### config.mk
export PLATFORM = ihp-sg13g2
export DESIGN_NAME = bcd_to_excess3_serial
export DESIGN_NICKNAME = d
export VERILOG_FILES = /design/src/rtl/bcd_to_excess3_serial.sv
export SDC_FILE = /design/constraint.sdc
export NUM_CORES = 1
export LEC_CHECK = 0
export BUFFER_PORTS_ARGS = -buffer_cell sg13g2_buf_2
export CORE_AREA = 20 20 83 86
export DETAILED_ROUTE_END_ITERATION = 7
export DIE_AREA = 0 0 103 106
export GPL_TIMING_DRIVEN = 0
export PLACE_DENSITY_LB_ADDON = 0.12
export SLEW_MARGIN = 0
export SYNTH_ARGS = -nofsm -noshare
export SYNTH_HDL_FRONTEND = slang
export SYNTH_SLANG_ARGS = --single-unit
### constraint.sdc
create_clock -name clk -period 0.9 [get_ports clk]
set_clock_uncertainty 0.05 [all_clocks]
set_input_delay 0.045 -clock clk [delete_from_list [all_inputs] [get_ports clk]]
set_output_delay 0.045 -clock clk [all_outputs]
set_load 0.05 [all_outputs]
### src/rtl/bcd_to_excess3_serial.sv
// Bit-serial BCD to Excess-3 encoder.
// Accepts NUM_DIGITS BCD digits LSB-first and adds 0011 to each digit with a
// serial full adder. Flags digits 1010..1111.
// Optional macro BCD2XS3_DIGIT_OUT_EN adds a parallel digit_out/digit_out_valid port pair.
module bcd_to_excess3_serial #(
    parameter int unsigned NUM_DIGITS = 2
) (
    input  logic       clk,
    input  logic       rst_n,
    input  logic       start,
    input  logic       din_valid,
    input  logic       din,
    output logic       busy,
    output logic       dout,
    output logic       dout_valid,
    output logic       digit_end,
    output logic       bcd_err,
    output logic       frame_done
`ifdef BCD2XS3_DIGIT_OUT_EN
    ,
    output logic [3:0] digit_out,
    output logic       digit_out_valid
`endif
);

    localparam int unsigned BIT_W = 2;
    localparam int unsigned CNT_W = 4;
    localparam logic [CNT_W-1:0] LAST_DIGIT = CNT_W'(NUM_DIGITS - 1);

    typedef enum logic [0:0] {
        IDLE    = 1'b0,
        CONVERT = 1'b1
    } state_t;

    state_t             state, state_n;
    logic [BIT_W-1:0]   bit_idx, bit_idx_n;
    logic [CNT_W-1:0]   digit_cnt, digit_cnt_n;
    logic               carry, carry_n;
    logic               b1, b1_n;
    logic               b2, b2_n;
    logic               busy_n, dout_n, dout_valid_n;
    logic               digit_end_n, bcd_err_n, frame_done_n;
`ifdef BCD2XS3_DIGIT_OUT_EN
    logic [3:0]         shreg, shreg_n;
    logic [3:0]         digit_out_n;
`endif

    logic addend_c;
    logic sum_c;
    logic cout_c;

    // Serial adder: addend is 1 on the two low bits (0011), 0 on the two high bits.
    assign addend_c = ~bit_idx[1];
    assign sum_c    = din ^ addend_c ^ carry;
    assign cout_c   = (din & addend_c) | (din & carry) | (addend_c & carry);

    // State register.
    always_ff @(posedge clk or negedge rst_n) begin
        if (!rst_n) begin
            state <= IDLE;
        end else begin
            state <= state_n;
        end
    end

    // Next state, datapath updates and output pulses.
    always_comb begin
        state_n      = state;
        bit_idx_n    = bit_idx;
        digit_cnt_n  = digit_cnt;
        carry_n      = carry;
        b1_n         = b1;
        b2_n         = b2;
        dout_n       = 1'b0;
        dout_valid_n = 1'b0;
        digit_end_n  = 1'b0;
        bcd_err_n    = 1'b0;
        frame_done_n = 1'b0;
`ifdef BCD2XS3_DIGIT_OUT_EN
        shreg_n      = shreg;
        digit_out_n  = digit_out;
`endif

        if (start) begin
            // Opens a frame; in CONVERT this also abandons the current one.
            state_n     = CONVERT;
            bit_idx_n   = '0;
            digit_cnt_n = '0;
            carry_n     = 1'b0;
            b1_n        = 1'b0;
            b2_n        = 1'b0;
`ifdef BCD2XS3_DIGIT_OUT_EN
            shreg_n     = '0;
`endif
        end else if (state == CONVERT && din_valid) begin
            dout_n       = sum_c;
            dout_valid_n = 1'b1;
            bit_idx_n    = bit_idx + BIT_W'(1);
            carry_n      = cout_c;
`ifdef BCD2XS3_DIGIT_OUT_EN
            shreg_n      = {sum_c, shreg[3:1]};
`endif
            if (bit_idx == BIT_W'(1)) begin
                b1_n = din;
            end
            if (bit_idx == BIT_W'(2)) begin
                b2_n = din;
            end
            if (bit_idx == BIT_W'(3)) begin
                // Carry out of the MSB is dropped: result is mod 16.
                carry_n     = 1'b0;
                digit_end_n = 1'b1;
                bcd_err_n   = din & (b2 | b1);
`ifdef BCD2XS3_DIGIT_OUT_EN
                digit_out_n = {sum_c, shreg[3:1]};
`endif
                if (digit_cnt == LAST_DIGIT) begin
                    frame_done_n = 1'b1;
                    digit_cnt_n  = '0;
                    state_n      = IDLE;
                end else begin
                    digit_cnt_n = digit_cnt + CNT_W'(1);
                end
            end
        end

        busy_n = (state_n == CONVERT);
    end

    // Datapath registers and registered outputs.
    always_ff @(posedge clk or negedge rst_n) begin
        if (!rst_n) begin
            bit_idx         <= '0;
            digit_cnt       <= '0;
            carry           <= 1'b0;
            b1              <= 1'b0;
            b2              <= 1'b0;
            busy            <= 1'b0;
            dout            <= 1'b0;
            dout_valid      <= 1'b0;
            digit_end       <= 1'b0;
            bcd_err         <= 1'b0;
            frame_done      <= 1'b0;
`ifdef BCD2XS3_DIGIT_OUT_EN
            shreg           <= '0;
            digit_out       <= '0;
            digit_out_valid <= 1'b0;
`endif
        end else begin
            bit_idx         <= bit_idx_n;
            digit_cnt       <= digit_cnt_n;
            carry           <= carry_n;
            b1              <= b1_n;
            b2              <= b2_n;
            busy            <= busy_n;
            dout            <= dout_n;
            dout_valid      <= dout_valid_n;
            digit_end       <= digit_end_n;
            bcd_err         <= bcd_err_n;
            frame_done      <= frame_done_n;
`ifdef BCD2XS3_DIGIT_OUT_EN
            shreg           <= shreg_n;
            digit_out       <= digit_out_n;
            digit_out_valid <= digit_end_n;
`endif
        end
    end

endmodule

# Word level (Yosys, flattened, before mapping)
# Index checks and enable logic that the tools add are counted.
# Widths: inputs -> output; s select.
[word_totals]
elab_cells = 70
input_bits = 5
rom_bits = 0
reg_bits = 15
latchBits = 0
mem_bits_rw = 0
n_memories = 0
[classes]
muxes = 33
n_eq_ne = 4
mul = 0
n_reduce_logical = 10
bitwise = 10
shifts = 0
n_addsub = 2
n_div = 0
magnitude_cmp = 0
[ops]
columns = ["op", "count"]
rows = [
  ["$mux 1", 27],
  ["$mux 4", 4],
  ["$reduce_bool 2->1", 5],
  ["$reduce_and 2->1", 3],
  ["$add 4x1->4 const B", 1],
  ["$and 1x1->1", 4],
  ["$eq 2x2->1 const B", 2],
  ["$eq 4x1->1 const B", 1],
  ["$mux 2", 2],
  ["$or 1x1->1", 3],
  ["$reduce_and 3->1", 1],
  ["$add 2x1->2 const B", 1],
  ["$eq 2x1->1 const B", 1],
  ["$xor 1x1->1", 2],
  ["$logic_and 1x1->1", 1],
  ["$not 1->1", 1],
]

# Depth between registers and ports, before layout
# Gate-level depths: netlist of the first run.
[logic_depth]
depth_word = 7
ltp_mapped = 4
mapped_depth_nobuf = 3

# Least setup slack after synthesis of the first run
# OpenSTA, ideal clock, no wires.
[synth_timing]
path_type = "reg-to-reg"
start = "register busy (netlist name)"
end = "register digit_cnt[3]"
path_buffers = 1
period_less_slack_ps = 1023
stages_incl_launch_ff = 5
setup_slack_ps = -123
arrival_ps = 847
path_cell_list = "dfrbpq_1 -> nand4_1 -> buf_4 -> or3_2 -> a21oi_1"
[synth_lines]
columns = ["element", "line", "text"]
rows = [
  ["end signal: assignment", "151", "digit_cnt <= digit_cnt_n;"],
  ["end: declaration", "37", "logic [CNT_W-1:0] digit_cnt, digit_cnt_n;"],
]

# Worst setup path after layout of the first run
[layout_timing]
start = "register bit_idx[1]"
end = "register digit_cnt[1]"
[layout_via]
elab_chain_cells = 3
[layout_lines]
columns = ["element", "line", "text"]
rows = [
  ["start: declaration", "36", "logic [BIT_W-1:0] bit_idx, bit_idx_n;"],
  ["start signal: assignment", "150", "bit_idx <= bit_idx_n;"],
  ["$eq 2x2->1", "109", "if (bit_idx == BIT_W'(3)) begin"],
  ["$reduce_bool 2->1 (no line)", "--", ""],
  ["$reduce_and 2->1 (no line)", "--", ""],
]
# Every way passes these cells.
# A chain may end at the register's enable or synchronous reset.

==> results_dict.tcl, run 1 <==
set metrics [dict create \
    drv_fanout 0 \
    synth_top_area_share_pct 59.4 \
    grt_max_degree 9 \
    wl_metal2_microns 967 \
    placed_cell_area_sq_um 1360 \
    yosysUniqueCellTypes 24 \
    finish.utilization_pct 41.0 \
    track_usage_pct 2.89 \
    cts_tree "built" \
    clock_latency_ps 180 \
    final_cell_mix "buf_2 (18), dfrbpq_1 (12), buf_1 (9)" \
    fin_hold_ws_ps 22.9 \
    final_hold_viol_count 0 \
    syn_inst 65 \
    dpl_worst_slack_ps -124 \
    p_leak_nw 144 \
    synth_area_sq_um 1240 \
    status "finished clean" \
    syn_to_final_growth_pct 24.9 \
    final_max_slew_viol_count 0 \
    ys_warn_count 1 \
    dr_wl_metal4_microns 15 \
    hpwl_mm 1.42 \
    slew_headroom_pct 91.1 \
    ant_nets 0 \
    syn_area_per_cell_sq_um 19.0 \
    whs_endpoint "bcd_err$_DFF_PN0_" \
    gp_congestion 0.483 \
    wl_per_cell_microns 21.7 \
    drt_iter0_drc 7 \
    fin_tns_setup_ps 0 \
    synth_top_cell_by_area "dfrbpq_1" \
    grt_antenna_before_repair 0 \
    cts_inserted_buffers 5 \
    crit_path_start_kind "flip-flop" \
    worst_slew_pin_slew_ps 224 \
    fin_crit_sh_pct 100 \
    yosysSeqAreaShare_pct 59.4 \
    final_cell_area_sq_um 1550 \
    seqPwrFrac_pct 70.0 \
    crit_path_end_kind "flip-flop" \
    clk_path_buf_depth 2 \
    crit_fanout 8 \
    clkPwrFrac_pct 22.2 \
    nWellTaps 0 \
    diodes 0 \
    whs_path_depth 3 \
    drc_errors 0 \
    final_cells 94 \
    r2r-start "bit_idx[1]$_DFFE_PN0P_" \
    detail_route.vias_per_cell 5.71 \
    rr_worst_depth 5 \
    dr_wl_metal3_mm 1.06 \
    core_sq_um 3770 \
    setup_ws_ps 0.414 \
    io_buffers 10 \
    critPathArrivalTime_ps 910 \
    p_switching_mw 0.224 \
    die_area_sq_um 10900 \
    h-tree-depth 2 \
    final_net_count 98 \
    clk_pin_slew_ps 60 \
    dr_total_vias 537 \
    ff2ff_setup_slack_ps 0.4 \
    min_from "din" \
    setup_violations 0 \
    finalCriticalPeriod_ps 900 \
    synth_nets 70 \
    cp_data_required_time_ps 910 \
    combinationalPowerShare_pct 7.8 \
    path_class "flip-flop to flip-flop" \
    irDropWorstVdd_mv 7.81 \
    die_w_microns 103 \
    hold_class "input pin to flip-flop" \
    clock_sink_count 15 \
    initial_core_util_pct 32.8 \
    ios 11 \
    wl_mm 2.04 \
    die_y_microns 106 \
    p_int_mw 1.10 \
    synthTopCellsByArea "dfrbpq_1 (59%), o21ai_1 (5.9%), xnor2_1 (4.7%)" \
    num_rows 16 \
    final_common_cell "buf_2" \
    cts_root_buffer "buf_2" \
    firstDrtPassIters 3 \
    grt_pass1_vias 567 \
    power_density_nw_per_um2 859 \
    ys_ff_latch 15 \
    maxCapViolCount 0 \
    power.total_mw 1.33 \
    clock.fmax_mhz 1110 \
    drive_above_1_share_pct 30.9 \
    rsz0062_at_grt "yes" \
    switching_share_pct 16.8 \
    dp_cells 79 \
    grt_pass1_wl_mm 3.23 \
    r2r-end "digit_cnt[1]$_DFFE_PN0P_" \
    grt_overflow 0 \
]
==> flip-flops by register name, indices dropped and copies added, names as in the netlist <==
name / cells
busy: 1
b2: 1
b1: 1
dout_valid: 1
frame_done: 1
digit_end: 1
bit_idx: 2
digit_cnt: 4
bcd_err: 1
carry: 1
dout: 1
==> cell usage after synthesis (all sizes together) <==
cell	n
a21o	1
a21oi	6
and2	1
and3	2
and4	1
buf	2
dfrbpq	15
inv	4
nand2	2
nand2b	1
nand3	2
nand3b	1
nand4	2
nor2	6
nor2b	1
nor3	1
o21ai	8
or3	3
or4	1
xnor2	4
xor2	1
==> metal layers <==
metal	part of all wire, %	vias up	GRT usage [%]
Metal1	-	294	-
Metal2	47	239	6.44
Metal3	52	4	5.27
Metal4	0.73	0	0
Metal5	0	-	0
==> cell type report <==
| cell class | instances | area [sq um] |
|---|---|---|
| timing repair buffer | 21 | 223 |
| inverter | 4 | 21.8 |
| fill | 247 | 2230 |
| clock inverter | 1 | 5.44 |
| sequential | 15 | 740 |
| clock buffer | 7 | 59.9 |
| multi-input combinational | 44 | 474 |
| buffer | 2 | 21.8 |
==> cell families after synthesis <==
family / after synthesis / share of synthesized area, %
compound gates: 15 / 11.3
xor+xnor: 5 / 5.87
buf+inv: 6 / 3.52
flops: 15 / 59.4
simple gates: 24 / 19.9
==> how the worst max path moves through the flow <==
stage / startpoint / cells after the start / to / slack (ps)
after floorplan: busy$_DFFE_PN0P_ / 4 / digit_cnt[3]$_DFFE_PN0P_ / -10
after global placement: bit_idx[1]$_DFFE_PN0P_ / 4 / digit_cnt[3]$_DFFE_PN0P_ / 10
after detailed placement: bit_idx[1]$_DFFE_PN0P_ / 5 / digit_cnt[3]$_DFFE_PN0P_ / -120
after CTS: bit_idx[0]$_DFFE_PN0P_ / 5 / digit_cnt[1]$_DFFE_PN0P_ / 2
after global routing: bit_idx[1]$_DFFE_PN0P_ / 5 / digit_cnt[1]$_DFFE_PN0P_ / -30
final: bit_idx[1]$_DFFE_PN0P_ / 5 / digit_cnt[1]$_DFFE_PN0P_ / 0.4
==> critical path, cell delays in order, from the launching register on <==
cell and delay (ps):
dfrbpq_2 190, nand4_1 110, buf_4 110, buf_16 80, or4_1 170, a21oi_2 60
==> timing repair <==
item,4_1_cts,5_1_grt
setup buffers,5,1
hold buffers,1,0
endpoints found under the hold margin,3,0
pin swaps,2,3
endpoints found under the setup margin,5,8
resized for setup,6,6
==> power by group through the flow <==
stage	clock, mW	combinational, mW	sequential (mW)
3_3_place_gp	0	0.0857	0.946
5_1_grt	0.338	0.115	0.929
6_report	0.295	0.104	0.930
3_5_place_dp	0	0.0881	0.945
4_1_cts	0.308	0.102	0.929
2_1_floorplan	0	0.0427	0.955
No activity file was read; power rests on OpenSTA's default activity.
==> inputs of run 2 (changes only) <==
Settings changed: HOLD_SLACK_MARGIN set to 0.06.
==> results_dict.tcl, run 2 (synthesized netlist as in run 1, its figures left out) <==
set metrics [dict create \
    largest_reg_flops 4 \
    seqPwrFrac_pct 69.7 \
    track_usage_pct 2.93 \
    crit_buf_inv 2 \
    nWellTaps 0 \
    grt_pass1_wl_mm 3.29 \
    power_density_nw_per_um2 845 \
    finalCriticalPeriod_ps 900 \
    firstDrtPassIters 3 \
    max_stage_delay_ps 200 \
    fin_tns_setup_ps -0.490 \
    cp_slowest_cell "dfrbpq_2" \
    worst_slew_pin_slew_ps 224 \
    path_class "flip-flop to flip-flop" \
    crit_path_start_kind "flip-flop" \
    io_buffers 10 \
    drt_iter0_drc 12 \
    fillCellCount 248 \
    crit_chain "nand4_1 -> buf_4 -> buf_16 -> or4_1 -> a21oi_2" \
    clock_latency_ps 180 \
    die_w_microns 103 \
    core_sq_um 3770 \
    clkPwrFrac_pct 22.2 \
    crit_path_end_kind "flip-flop" \
    gp_congestion 0.483 \
    combinationalPowerShare_pct 8.2 \
    hpwl_mm 1.42 \
    slew_headroom_pct 91.1 \
    die_y_microns 106 \
    cts_inserted_buffers 5 \
    ant_nets 0 \
    final_common_cell "buf_2" \
    crit_fanout 8 \
    irDropWorstVdd_mv 7.81 \
    grt_overflow 0 \
    drive_above_1_share_pct 30.2 \
    critPathArrivalTime_ps 910 \
    maxCapViolCount 0 \
    dr_wl_metal4_microns 15 \
    die_area_sq_um 10900 \
    clk_path_buf_depth 2 \
    num_rows 16 \
    grt_max_degree 9 \
    dpl_worst_slack_ps -124 \
    dp_cells 79 \
    clock.fmax_mhz 1110 \
    p_leak_nw 142 \
    setup_ws_ps -0.490 \
    final_net_count 100 \
    drc_errors 0 \
    switching_share_pct 16.9 \
    p_int_mw 1.11 \
    final_max_slew_viol_count 0 \
    drv_fanout 0 \
    violations "setup timing" \
    wl_mm 2.07 \
    top_register "digit_cnt" \
    h-tree-depth 2 \
    dr_wl_metal3_mm 1.07 \
    setup_violations 1 \
    diodes 0 \
    grt_pass1_vias 575 \
    dr_total_vias 544 \
    cts_tree "built" \
    final_hold_viol_count 0 \
    final_cells 96 \
    detail_route.vias_per_cell 5.67 \
    p_switching_mw 0.225 \
    clock_sink_count 15 \
    hold_class "input pin to flip-flop" \
    cp_top_family "simple AND/OR/NAND/NOR gates" \
    fin_crit_sh_pct 100 \
    cp_data_required_time_ps 910 \
    wl_per_cell_microns 21.5 \
    ios 11 \
    final_cell_area_sq_um 1580 \
    grt_antenna_before_repair 0 \
    maxUsedRoutingLayer "Metal4" \
    initial_core_util_pct 32.8 \
    wl_metal2_microns 976 \
    final_cell_mix "buf_2 (18), dfrbpq_1 (12), buf_1 (9)" \
    syn_to_final_growth_pct 27.6 \
    reg_top3 "digit_cnt (4), bit_idx (2)" \
    clk_pin_slew_ps 60 \
    cts_root_buffer "buf_2" \
    placed_cell_area_sq_um 1360 \
    status "complete, but fails checks" \
    rsz0062_at_grt "yes" \
]
## run 2: cell count changes in the layout (fill, tap and decap cells not counted)
cell	before	now
dlygate4sd3_1	1	3
## run 2: repair_timing
| action | 4_1_cts | 5_1_grt |
|---|---|---|
| setup buffers | 5 | 1 |
| hold buffers | 3 | 0 |
| gates resized for setup | 6 | 6 |
| setup endpoints to repair | 5 | 8 |
| hold endpoints to repair | 8 | 0 |
| pin swaps | 2 | 3 |
## run 2: power groups by stage
| stage | combinational (mW) | clock, mW | sequential, mW |
|---|---|---|---|
| detailed placement | 0.0881 | 0 | 0.945 |
| global route | 0.120 | 0.338 | 0.929 |
| finish | 0.109 | 0.296 | 0.930 |
| global placement | 0.0857 | 0 | 0.946 |
| floorplan | 0.0427 | 0 | 0.955 |
| CTS | 0.107 | 0.308 | 0.929 |
## run 2: cell type report
type	instances	area, sq um	share of cell area [%]
Multi-Input combinational cell	44	474	30.0
Clock buffer	7	59.9	3.79
Clock inverter	1	5.44	0.345
Sequential cell	15	740	46.9
Buffer	2	21.8	1.38
Timing Repair Buffer	23	256	16.2
Inverter	4	21.8	1.38
## run 2: through the flow
stage / hold WS, ps / utilization [%] / total power, mW
finish: 64.4 / 41.8 / 1.33
global placement: 152 / 35.2 / 1.03
floorplan: 52.2 / - / 0.998
global route: 65.1 / 41.8 / 1.39
detailed placement: 154 / 36.0 / 1.03
CTS: 98.5 / 40.7 / 1.34
## run 2: tightest hold or removal path: cells and delay by family
kind                   cells  cell delay, ps
AND/OR/NAND/NOR            2             120
buffers and inverters      1              80
## run 2: metal layers
layer	vias up	GRT usage [%]
Metal1	298	-
Metal2	242	6.53
Metal3	4	5.33
Metal4	0	0
Metal5	-	0
## run 2: worst paths after layout
path	endpoint	start	slack, ps	depth (start not counted)
max in group asynchronous	digit_end$_DFF_PN0_	rst_n	540	2
hold / removal	dout_valid$_DFF_PN0_	din_valid	60	3
hold reg to reg	b2$_DFFE_PN0P_	b2$_DFFE_PN0P_	270	2
setup reg to reg	digit_cnt[1]$_DFFE_PN0P_	bit_idx[1]$_DFFE_PN0P_	-0.5	5
setup / recovery	digit_cnt[1]$_DFFE_PN0P_	bit_idx[1]$_DFFE_PN0P_	-0.5	5
min in group asynchronous	bit_idx[1]$_DFFE_PN0P_	rst_n	200	2
